$ cat src/rtl/fd_skid_buffer.sv
// Two-entry fetch/decode skid buffer: registered MAIN (head) and SKID slots, flush and sync reset.
// Optional macro FD_SKID_BUFFER_STATS_EN adds a saturating flush_drop_cnt output.
module fd_skid_buffer #(
  parameter int                  INSTR_W   = 16,
  parameter int                  PC_W      = 32,
  parameter logic [INSTR_W-1:0]  NOP_INSTR = '0
) (
  input  logic               clk,
  input  logic               rst,
  input  logic               in_valid,
  output logic               in_ready,
  input  logic [INSTR_W-1:0] instr_in,
  input  logic [PC_W-1:0]    pc_in,
  input  logic               flush,
  output logic               out_valid,
  input  logic               out_ready,
  output logic [INSTR_W-1:0] instr_out,
  output logic [PC_W-1:0]    pc_out,
  output logic [1:0]         occupancy
`ifdef FD_SKID_BUFFER_STATS_EN
  ,
  output logic [15:0]        flush_drop_cnt
`endif
);

  // Encoding doubles as the occupancy count.
  typedef enum logic [1:0] {
    EMPTY = 2'd0,
    ONE   = 2'd1,
    TWO   = 2'd2
  } state_e;

  state_e             state_q, state_d;
  logic [INSTR_W-1:0] main_instr_q, main_instr_d;
  logic [PC_W-1:0]    main_pc_q, main_pc_d;
  logic [INSTR_W-1:0] skid_instr_q, skid_instr_d;
  logic [PC_W-1:0]    skid_pc_q, skid_pc_d;

  logic accept;
  logic take;

  assign accept = in_valid && in_ready;
  assign take   = out_valid && out_ready;

  // NOTE: all state, including the data slots, is cleared by reset so pc_out and SKID read 0 afterwards.
  always_ff @(posedge clk) begin
    if (rst) begin
      state_q      <= EMPTY;
      main_instr_q <= NOP_INSTR;
      main_pc_q    <= '0;
      skid_instr_q <= '0;
      skid_pc_q    <= '0;
    end else begin
      state_q      <= state_d;
      main_instr_q <= main_instr_d;
      main_pc_q    <= main_pc_d;
      skid_instr_q <= skid_instr_d;
      skid_pc_q    <= skid_pc_d;
    end
  end

  always_comb begin
    // NOTE: default assignment first so no path through the case leaves state_d unassigned (no latch).
    state_d = state_q;
    if (flush) begin
      state_d = EMPTY;
    end else begin
      case (state_q)
        EMPTY:   if (accept) state_d = ONE;
        ONE: begin
          if (accept && !take)      state_d = TWO;
          else if (!accept && take) state_d = EMPTY;
        end
        TWO:     if (take) state_d = ONE;
        default: state_d = EMPTY;
      endcase
    end
  end

  always_comb begin
    main_instr_d = main_instr_q;
    main_pc_d    = main_pc_q;
    skid_instr_d = skid_instr_q;
    skid_pc_d    = skid_pc_q;
    if (flush) begin
      main_instr_d = NOP_INSTR;
      main_pc_d    = '0;
      skid_instr_d = '0;
      skid_pc_d    = '0;
    end else begin
      case (state_q)
        EMPTY: begin
          if (accept) begin
            main_instr_d = instr_in;
            main_pc_d    = pc_in;
          end
        end
        ONE: begin
          if (accept && take) begin
            main_instr_d = instr_in;
            main_pc_d    = pc_in;
          end else if (accept) begin
            skid_instr_d = instr_in;
            skid_pc_d    = pc_in;
          end else if (take) begin
            // Draining to EMPTY shows NOP but keeps the last PC visible.
            main_instr_d = NOP_INSTR;
          end
        end
        TWO: begin
          if (take) begin
            main_instr_d = skid_instr_q;
            main_pc_d    = skid_pc_q;
          end
        end
        default: ;
      endcase
    end
  end

  always_comb begin
    out_valid = (state_q != EMPTY);
    in_ready  = (state_q != TWO) && !rst;
    occupancy = state_q;
    instr_out = main_instr_q;
    pc_out    = main_pc_q;
  end

`ifdef FD_SKID_BUFFER_STATS_EN
  logic [15:0] drop_cnt_q, drop_cnt_d;
  logic [16:0] drop_sum;

  always_comb begin
    drop_sum   = {1'b0, drop_cnt_q} + 17'(occupancy) + 17'(accept);
    drop_cnt_d = drop_cnt_q;
    if (flush) drop_cnt_d = drop_sum[16] ? 16'hFFFF : drop_sum[15:0];
  end

  always_ff @(posedge clk) begin
    if (rst) drop_cnt_q <= '0;
    else     drop_cnt_q <= drop_cnt_d;
  end

  assign flush_drop_cnt = drop_cnt_q;
`endif

endmodule

$ cat config.mk
export PLATFORM = ihp-sg13g2
export DESIGN_NAME = fd_skid_buffer
export DESIGN_NICKNAME = d
export VERILOG_FILES = /design/src/rtl/fd_skid_buffer.sv
export SDC_FILE = /design/constraint.sdc
export NUM_CORES = 1
export LEC_CHECK = 0
export ABC_AREA = 1
export ABC_CLOCK_PERIOD_IN_PS = 1500
export BUFFER_PORTS_ARGS = -buffer_cell sg13g2_buf_4
export CAP_MARGIN = 20
export CORE_MARGIN = 25
export CORE_UTILIZATION = 48
export DETAILED_ROUTE_END_ITERATION = 6
export GPL_TIMING_DRIVEN = 0
export PLACE_DENSITY = 0.81
export SETUP_SLACK_MARGIN = 0.3
export SYNTH_ARGS = -nofsm -noshare
export SYNTH_HDL_FRONTEND = slang
export SYNTH_SLANG_ARGS = --single-unit
$ cat constraint.sdc
create_clock -name clk -period 1.5 [get_ports clk]
set_clock_uncertainty 0.05 [all_clocks]
set_input_delay 0.075 -clock clk [delete_from_list [all_inputs] [get_ports clk]]
set_output_delay 0.075 -clock clk [all_outputs]
set_load 0.01 [all_outputs]
==> metrics.md, run 1 <==
| Metric | Value |
|---|---|
| Critical Path RT | 1670 ps |
| CP Capture Type | flip-flop |
| Gr ovfl total | 0 |
| Synth cell types | 19 |
| Fin nets | 1044 |
| Dpl hpwl | ~17 mm |
| Final core area utilization | between 80% and 90% |
| Worst-Margin Slew | 260 ps |
| CP arrival | 1500 ps |
| Synthesis Warnings | 1 |
| DRT iter0 DRCs | 397 |
| Final Non-Filler Cells | 1003 |
| Worst Path Max Fanout | 6 |
| Metal4 Use GR | 0.581% |
| Vias | 5395 |
| CTS buffer count | 17 |
| Die area | 0.0355 mm2 |
| RSZ-0062 raised after global routing | true |
| Top post-synthesis cells by area | dfrbpq_1 (52%), nand2_1 (12%), nor2b_1 (8.2%) |
| Max-cap violations | 0 |
| R2R setup slack | 170 ps |
| CTS tree | built |
| Status | finished with violations |
| CTS clk-pin slew, worst paths | 40 ps |
| Via density | ~5.4 |
| Highest Clock Rate | approximately 750 MHz |
| Vias in the first global route | 5329 |
| Worst-skew pair later-pin latency | 340 ps |
| Core area | 0.0187 mm2 |
| Final TNS setup | 0 ps |
| Peak VDD IR | 9940 uV |
| Setup-failing EPs final | 0 |
| Die width | approximately 190 um |
| Gr busiest metal | Metal2 |
| Seq/Total Area, Yosys | 52.2% |
| WL/cell | 26.1 um |
| First-pass GRT wire length | 37.3 mm |
| # fillers | 655 |
| Pins over their fanout limit | 1 |
| Io pins | 105 |
| Tap Cells | 0 |
| Largest net degree at the start of global routing | 17 |
| Dpl cells | 879 |
| Row cnt | 36 |
| Critical Path Source Type | flip-flop |
| Initial Util | roughly half |
| Antenna violations before repair | 0 |
| Synthesized cell area | 0.00920 mm2 |
| Setup Crit Path Kind | reg -> reg |
| Number of routed nets with antenna violations | 0 |
| Synth Area per Inst | 14.4 um2 |
| Final Max Slew Viols | 0 |
| Synth top area share | a little over half |
| Gpl congestion | 0.524 |
| Relative slew slack | 89.6% |
| DRC viols | 0 |
| P&R area growth vs syn | 63.3% |
| Clock sinks | 98 |
| Hold Crit Class | in -> reg |
| GRT Overall Usage | 9.15% |
| Cells after synthesis | 640 |
| Largest area contributor in the netlist | dfrbpq_1 |
| First drt pass iteration count | 4 |
| # diodes | 0 |
| Root cell of the clock tree | buf_4 |
| Final wirelength | 26.2 mm |
| Metal3 Use GR | 12.3% |
| Routing usage on Metal2 | 25.3% |
| Longest Clk Path Bufs | 2 |
| Total power | 5.80 mW |
| Pwr Density | between 300 and 400 mW/mm2 |
| CTS H-Tree Depth | 4 |
| Fin crit share | 88.7% |
| #FFs+latches synth | 98 |
| Layout cell share with drive strength beyond 1 | 36.5% |
| Total leakage power | 397 nW |
| Die H | 188 um |
| Failing checks | fanout limit |
| Port Buffer Count | just over 100 |
| Tmin final | 1330 ps |
| Final Hold Vio Count | 0 |
==> cell usage in the layout, fill, tap and decap left out, types with 14 or more instances in the layout <==
cell type,n
dlygate4sd3_1,48
buf_4,109
inv_1,50
buf_16,14
a21oi_1,38
nand2_1,105
nor2b_1,74
nand3b_1,16
buf_1,58
nor3_2,32
nor2_2,69
buf_2,20
buf_8,45
nor2_1,33
tiehi,98
nand2_2,49
dfrbpq_1,96
nor3_1,17
==> synth_stat cells <==
library cell,instances
buf_4,5
a21oi_1,51
buf_2,8
nand2b_1,1
nand2_1,150
buf_8,2
inv_1,39
nor2b_1,83
nor3_2,1
nor2_1,102
nor3_1,48
nand2_2,4
nand3b_1,16
buf_1,27
nand3_1,2
nand4_1,1
dfrbpq_1,98
tiehi,1
nor4_1,1
==> worst max-delay path, cell delays in order, from the launching register on <==
cell and delay, ps:
dfrbpq_2 210, inv_4 50, nor2_2 40, buf_8 80
buf_16 70, nor2_2 60, nand3_1 160, buf_2 130
nand2_2 50, buf_2 90, buf_8 90, nand2_2 50
a21oi_1 80
==> metrics by stage <==
step | hold slack (ps) | cell area [um2] | setup WS (ps)
6_report | 51.5 | 15000 | 170
5_1_grt | 34.6 | 15000 | 118
4_1_cts | 18.0 | 14400 | 241
3_5_place_dp | 204 | 11700 | -308
3_3_place_gp | 203 | 11400 | 47.5
2_1_floorplan | 130 | 9900 | 350
==> repair_timing <==
item,in CTS,in global routing
gates resized for setup,201,99
setup buffers,35,10
setup endpoints to repair,96,98
endpoints found under the hold margin,95,0
pin swaps,35,20
hold buffers,48,0
==> layer usage <==
layer | wire length [um] | share of wire [%]
Metal5 | 1 | 0.0038
Metal4 | 1800 | 6.9
Metal3 | 9700 | 37
Metal2 | 14700 | 56
==> final timing paths <==
path / from / end / cells after the start
worst min-delay path: flush / pc_out[16] / 5
worst min register to register: skid_instr_q[3] / skid_instr_q[3] / 2
worst max-delay path: occupancy[1] / instr_out[7] / 12
worst max register to register: occupancy[1] / instr_out[7] / 12
==> flip-flops by register name, summed over array words and instances (netlist names) <==
signal        count
pc_out           32
skid_pc_q        32
instr_out        16
skid_instr_q     16
occupancy         2
==> where the power goes <==
part / switching, mW / internal [mW]
clock: 0.705 / 0.834
sequential: 0.0189 / 3.59
combinational: 0.302 / 0.345
==> layout make-up <==
cell class              count  area (um2)  area share, %
flip-flops and latches     98        4800           32.0
clock inverters            14        76.2          0.507
inverters                  39         225           1.50
clock buffers              17         392           2.61
repair buffers            235        3670           24.4
plain buffers              42         601           4.00
tie cells                  98         711           4.73
multi-input cells         460        4550           30.2
==> logic make-up after synthesis <==
kind of cell / after synthesis / share of synthesized area, %
compound gates: 51 / 5.03
buf+inv: 81 / 6.53
flops: 98 / 52.2
other cells: 1 / 0.0789
simple gates: 409 / 36.2
No activity file was read; power rests on OpenSTA's default activity.
==> run 2: changes to the inputs <==
Settings changed: CORE_UTILIZATION 48 to 56, PLACE_DENSITY 0.81 to 0.91, RECOVER_POWER set to 25.
==> metrics.md, run 2 (synthesized netlist as in run 1, its figures left out) <==
| Metric | Value |
|---|---|
| Highest Clock Rate | 674 MHz (-10%) |
| Commonest non-fill, non-tap cell in the layout | nand2_1 |
| CP arrival | 1630 ps (+130 ps) |
| Pwr Density | 409 mW/mm2 (+6.1%) |
| Setup-failing EPs final | 0 (unchanged) |
| Delay-heaviest family, CP | simple AND/OR/NAND/NOR gates |
| Die H | 178 um (-5.4%) |
| Setup Crit Path Kind | reg -> reg |
| First drt pass iteration count | 5 (+1) |
| Initial Util | 57.8% (+8.7 points) |
| Vias | 6050 (+12%) |
| Tmin final | 1480 ps (+155 ps) |
| GRT Overall Usage | 11.2% (+2.0 points) |
| Longest Clk Path Bufs | 2 (unchanged) |
| Io pins | 105 (unchanged) |
| Port Buffer Count | 103 (unchanged) |
| Worst-skew pair later-pin latency | 350 ps (about the same) |
| Antenna violations before repair | 0 (unchanged) |
| First-pass GRT wire length | 39.6 mm (+6.3%) |
| Final Hold Vio Count | 0 (unchanged) |
| Fin nets | 1044 (unchanged) |
| Total leakage power | 260 nW (-35%) |
| Critical Path Source Type | flip-flop |
| CTS clk-pin slew, worst paths | 40 ps (about the same) |
| CP max stage delay | 230 ps (+20 ps) |
| CTS tree | built |
| Critical path cell sequence | inv_4 -> nand2_2 -> nand3_1 -> nor3_2 -> buf_2 -> buf_8 -> buf_8 -> buf_16 -> nor2_1 -> nor3_1 |
| Status | finished with violations |
| Buf+Inv Stages, Crit Path | 5 (-1) |
| Most frequent cells in the layout | nand2_1 (103), tiehi (98), dfrbpq_1 (96) |
| Worst-Margin Slew | 304 ps (+44.0 ps) |
| Vias in the first global route | 5536 (+3.9%) |
| Die width | 178 um (-5.4%) |
| CP Capture Type | flip-flop |
| R2R setup slack | 20 ps (-150 ps) |
| CTS buffer count | 17 (unchanged) |
| Crit-path slowest cell | dfrbpq_2 |
| Worst r2r src | occupancy[0] |
| RSZ-0062 raised after global routing | true |
| Largest net degree at the start of global routing | 17 (unchanged) |
| Peak VDD IR | 5610 uV (-44%) |
| Gpl congestion | 0.537 (+2.5%) |
| Core area | 0.0159 mm2 (-15%) |
| Cell mode on critical path | buf_8 |
| Root cell of the clock tree | buf_4 |
| Clock sinks | 98 (unchanged) |
| Worst Hold Slack | 40.1 ps (-11.4 ps) |
| Relative slew slack | 87.9% (-1.8 points) |
| Metal4 wire length | 4.26 mm (+140%) |
| Top sig layer | Metal5 |
| Critical Path RT | 1640 ps (-30 ps) |
| Tap Cells | 0 (unchanged) |
| WL/cell | 30.7 um (+18%) |
| Total power | 5.87 mW (+1.2%) |
| Layout cell share with drive strength beyond 1 | 27.4% (-9.1 points) |
| Number of routed nets with antenna violations | 0 (unchanged) |
| Final wirelength | 30.8 mm (+18%) |
| CTS H-Tree Depth | 4 (unchanged) |
| CP Launch Point | occupancy[0] |
| Row cnt | 33 (-8.3%) |
| Pins over their fanout limit | 1 (unchanged) |
| Max-cap violations | 0 (unchanged) |
| Worst Path Max Fanout | 8 (+2) |
| Gr ovfl total | 0 (unchanged) |
| Metal3 WL | 11.2 mm (+16%) |
| Failing checks | fanout limit |
| # diodes | 0 (unchanged) |
| Via density | 6.03 (+12%) |
| Hold_sp | flush |
| Die area | 0.0317 mm2 (-11%) |
| Hold Crit Class | in -> reg |
| Final Max Slew Viols | 0 (unchanged) |
| P&R area growth vs syn | 55.7% |
| DRT iter0 DRCs | 568 (+43%) |
| Dpl hpwl | 17.0 mm (-0.19%) |
| Metal2 Wirelength | 15.3 mm (+4.2%) |
| DRC viols | 0 (unchanged) |
| Final TNS setup | 0 ps (unchanged) |
| Fin crit share | 99.0% (+10 points) |
[run 2: cell count changes in the layout (fill, tap and decap cells not counted), sizes merged]
cell and delta:
buf -12, dlygate4sd3 +2, dlygate4sd2 +10
[run 2: final cells by class]
cell class,count,area (um2)
Sequential cell,98,4800
Buffer,42,528
Tie cell,98,711
Multi-Input combinational cell,460,4300
Fill cell,395,1600
Clock inverter,14,76.2
Inverter,39,225
Clock buffer,17,392
Timing Repair Buffer,235,3290
[run 2: tightest hold or removal path: stages]
cell,delay (ps)
buf_4,70
nor2_1,70
buf_1,110
nand2_1,50
nor2b_1,30
[run 2: metrics by stage]
step | utilization (%) | setup slack, ps | cells | instance area [um2]
detailed placement | 73.4 | -248 | 879 | 11700
global route | 90.0 | -48.2 | 1003 | 14300
floorplan | - | 350 | 737 | 9900
finish | 90.0 | 15.4 | 1003 | 14300
global placement | 71.6 | 116 | 840 | 11400
CTS | 87.0 | 269 | 991 | 13900
[run 2: path summary, 6_finish.rpt]
| check | depth (start not counted) | end |
|---|---|---|
| worst max-delay path | 10 | skid_instr_q[9] |
| worst min-delay path | 5 | pc_out[13] |
| worst max register to register | 10 | skid_instr_q[9] |
| worst min register to register | 2 | skid_pc_q[2] |
[run 2: metal layers]
metal / vias up / global-route usage (%)
Metal5: - / 0
Metal4: 15 / 1.09
Metal3: 488 / 14.4
Metal2: 2846 / 31.4
Metal1: 2701 / -
[run 2: power by group]
| part | switching (mW) | internal [mW] | total (mW) |
|---|---|---|---|
| Clock | 0.783 | 0.836 | 1.62 |
| Sequential | 0.0185 | 3.59 | 3.61 |
| Combinational | 0.324 | 0.314 | 0.638 |
[run 2: timing repair]
action / in CTS / in global routing
setup buffers: 32 / 11
setup endpoints to repair: 97 / 95
hold buffers: 49 / 1
hold endpoints to repair: 97 / 2
pin swaps: 23 / 17
resized for setup: 120 / 116
==> run 3: changes to the inputs <==
Settings changed: BUFFER_PORTS_ARGS -buffer_cell sg13g2_buf_4 to not set, CORE_UTILIZATION 56 to 62, DONT_BUFFER_PORTS set to 1, PLACE_DENSITY 0.91 to 0.9.
==> metrics.md, run 3 (synthesized netlist as in run 1, its figures left out) <==
| Metric | Value |
|---|---|
| CTS H-Tree Depth | 4 (unchanged) |
| Relative slew slack | 87.3% (-0.56 points) |
| Status | finished with violations |
| Setup Crit Path Kind | reg -> reg |
| First-pass GRT wire length | 39.4 mm (-0.64%) |
| Final Hold Vio Count | 0 (unchanged) |
| Critical Path RT | 1650 ps (about the same) |
| Logic gate share of total power | 9.3% (-1.6 points) |
| Highest Clock Rate | 671 MHz (-0.37%) |
| Buf+Inv Stages, Crit Path | 6 (+1) |
| Fin crit share | 99.3% (+0.37 points) |
| Gpl congestion | 0.558 (+3.9%) |
| DRT iter0 DRCs | 861 (+52%) |
| Worst Path Max Fanout | 6 (-2) |
| # fillers | 171 (-57%) |
| P&R area growth vs syn | 49.2% |
| Critical path cell sequence | inv_4 -> nor2_2 -> buf_8 -> buf_16 -> nor2_2 -> nand3_1 -> buf_4 -> buf_8 -> nand2_2 -> buf_4 -> nand2_1 -> a21oi_1 |
| Hold_sp | in_valid |
| Tap Cells | 0 (unchanged) |
| Antenna violations before repair | 0 (unchanged) |
| Pins over their fanout limit | 1 (unchanged) |
| Vias in the first global route | 5192 (-6.2%) |
| Via density | 6.90 (+14%) |
| Worst r2r src | occupancy[1] |
| WHS Endpoint | occupancy[0] |
| Worst Hold Slack | 89.8 ps (+49.7 ps) |
| GRT Overall Usage | 12.2% (+0.99 points) |
| CP max stage delay | 250 ps (+20 ps) |
| Row cnt | 31 (-6.1%) |
| CP arrival | 1640 ps (about the same) |
| DRC viols | 0 (unchanged) |
| CTS tree | built |
| Clock share of power | 27.9% (+0.3 points) |
| Setup-failing EPs final | 0 (unchanged) |
| Port Buffer Count | 0 (-100%) |
| Max-cap violations | 0 (unchanged) |
| Number of routed nets with antenna violations | 0 (unchanged) |
| Net Switching | 1.12 mW (-0.47%) |
| Vias | 6205 (+2.6%) |
| Total leakage power | 204 nW (-21%) |
| R2R setup slack | 10 ps (about the same) |
| Final core area utilization | 96.8% (+6.9 points) |
| CTS buffer count | 17 (unchanged) |
| Root cell of the clock tree | buf_4 |
| Sw Ratio | 19.4% (+0.21 points) |
| WL/cell | 38.2 um (+24%) |
| Failing checks | fanout limit |
| CTS clk-pin slew, worst paths | 40 ps (about the same) |
| First drt pass iteration count | 5 (unchanged) |
| Gr ovfl total | 0 (unchanged) |
| Hold Crit Class | in -> reg |
| Die area | 0.0295 mm2 (-7.0%) |
| Tmin final | 1490 ps (+5.49 ps) |
| Dpl cells | 775 (-12%) |
| Die H | 172 um (-3.6%) |
| Total power | 5.78 mW (-1.5%) |
| Delay-heaviest family, CP | buffers and inverters |
| Initial Util | 64.9% (+7.1 points) |
| Core area | 0.0142 mm2 (-11%) |
| Setup WS pre-CTS | -377 ps (-129 ps) |
| Worst-Margin Slew | 318 ps (+14.0 ps) |
| Layout cell share with drive strength beyond 1 | 28.7% (+1.3 points) |
| Pwr Density | 421 mW/mm2 (+2.8%) |
| Sequential Power Share | 62.9% (+1.4 points) |
| RSZ-0062 raised after global routing | true |
| CP Depth | 12 (+2) |
| Die width | 172 um (-3.6%) |
| CP Capture Type | flip-flop |
| Largest net degree at the start of global routing | 17 (unchanged) |
| Clock sinks | 98 (unchanged) |
| Peak VDD IR | 6970 uV (+24%) |
| Worst-skew pair later-pin latency | 350 ps (about the same) |
| # diodes | 0 (unchanged) |
| Longest Clk Path Bufs | 2 (unchanged) |
| Reg2Reg Depth | 12 (+2) |
| Setup ws final | 9.92 ps (-5.49 ps) |
| Final Max Slew Viols | 0 (unchanged) |
| Dpl hpwl | 16.0 mm (-5.5%) |
| Io pins | 105 (unchanged) |
| Reg2Reg Capture Point | instr_out[3] |
| Critical Path Source Type | flip-flop |
| Crit-path slowest cell | dfrbpq_2 |
| Most frequent cells in the layout | nand2_1 (125), tiehi (98), dfrbpq_1 (96) |
| Final Non-Filler Cells | 899 (-10%) |
| Internal power | 4.66 mW (-1.8%) |
| Fin nets | 940 (-10%) |
| Final wirelength | 34.3 mm (+11%) |
| Commonest non-fill, non-tap cell in the layout | nand2_1 |
| Hold path depth | 5 (unchanged) |
## run 3: cell types whose count changed in the layout (fill, tap and decap cells not counted), moves of 22 or more
cell and delta:
nand2_1 +22, nand2_2 -22, nor2_1 -38, buf_1 -31, nor2_2 +38, buf_4 -64
## run 3: repair_timing
action                                  in CTS  in global routing
pin swaps                                   29                 33
hold buffers                                50                  1
endpoints found under the setup margin      99                 97
resized for setup                          163                139
setup buffers                               26                 15
endpoints found under the hold margin       97                  2
## run 3: worst max-delay path by stage
stage | slack, ps | from | end
after detailed placement | -380 | occupancy[1] | instr_out[1]
final | 10 | occupancy[1] | instr_out[3]
after global routing | -40 | occupancy[0] | instr_out[3]
after floorplan | 350 | occupancy[1] | instr_out[0]
after CTS | 150 | occupancy[1] | pc_out[30]
after global placement | 50 | occupancy[1] | pc_out[12]
## run 3: metal layers
metal   vias to the layer above  wire length, um  track usage (%)
Metal2                     2923            15400             32.5
Metal4                       24             6410             2.14
Metal1                     2494                -                -
Metal3                      764            12400             16.2
Metal5                        -              125                0
## run 3: area by class of cell
cell class | instances | area (um2) | share of cell area [%]
buffer | 42 | 684 | 4.98
clock buffer | 17 | 392 | 2.86
clock inverter | 14 | 76.2 | 0.555
inverter | 39 | 225 | 1.64
multi-input combinational | 460 | 4550 | 33.1
sequential | 98 | 4800 | 35.0
tie | 98 | 711 | 5.18
timing repair buffer | 131 | 2280 | 16.6
## run 3: power groups by stage
stage / clock network (mW) / registers, mW / logic (mW)
floorplan: 0 / 3.66 / 0.197
global placement: 0 / 3.67 / 0.233
detailed placement: 0 / 3.67 / 0.258
CTS: 1.53 / 3.63 / 0.406
global route: 1.69 / 3.63 / 0.565
finish: 1.61 / 3.63 / 0.536
## run 3: tightest hold or removal path, stage by stage
cell,delay [ps]
nand3_1,50
buf_2,110
a21oi_1,80
nand2b_1,60
a21oi_1,80
## run 3: through the flow
step	TNS [ps]	cell area, um2
3_5_place_dp	-17640	10200
6_report	0	13700
3_3_place_gp	0	9900
4_1_cts	0	12700
2_1_floorplan	0	9900
5_1_grt	-184	13700
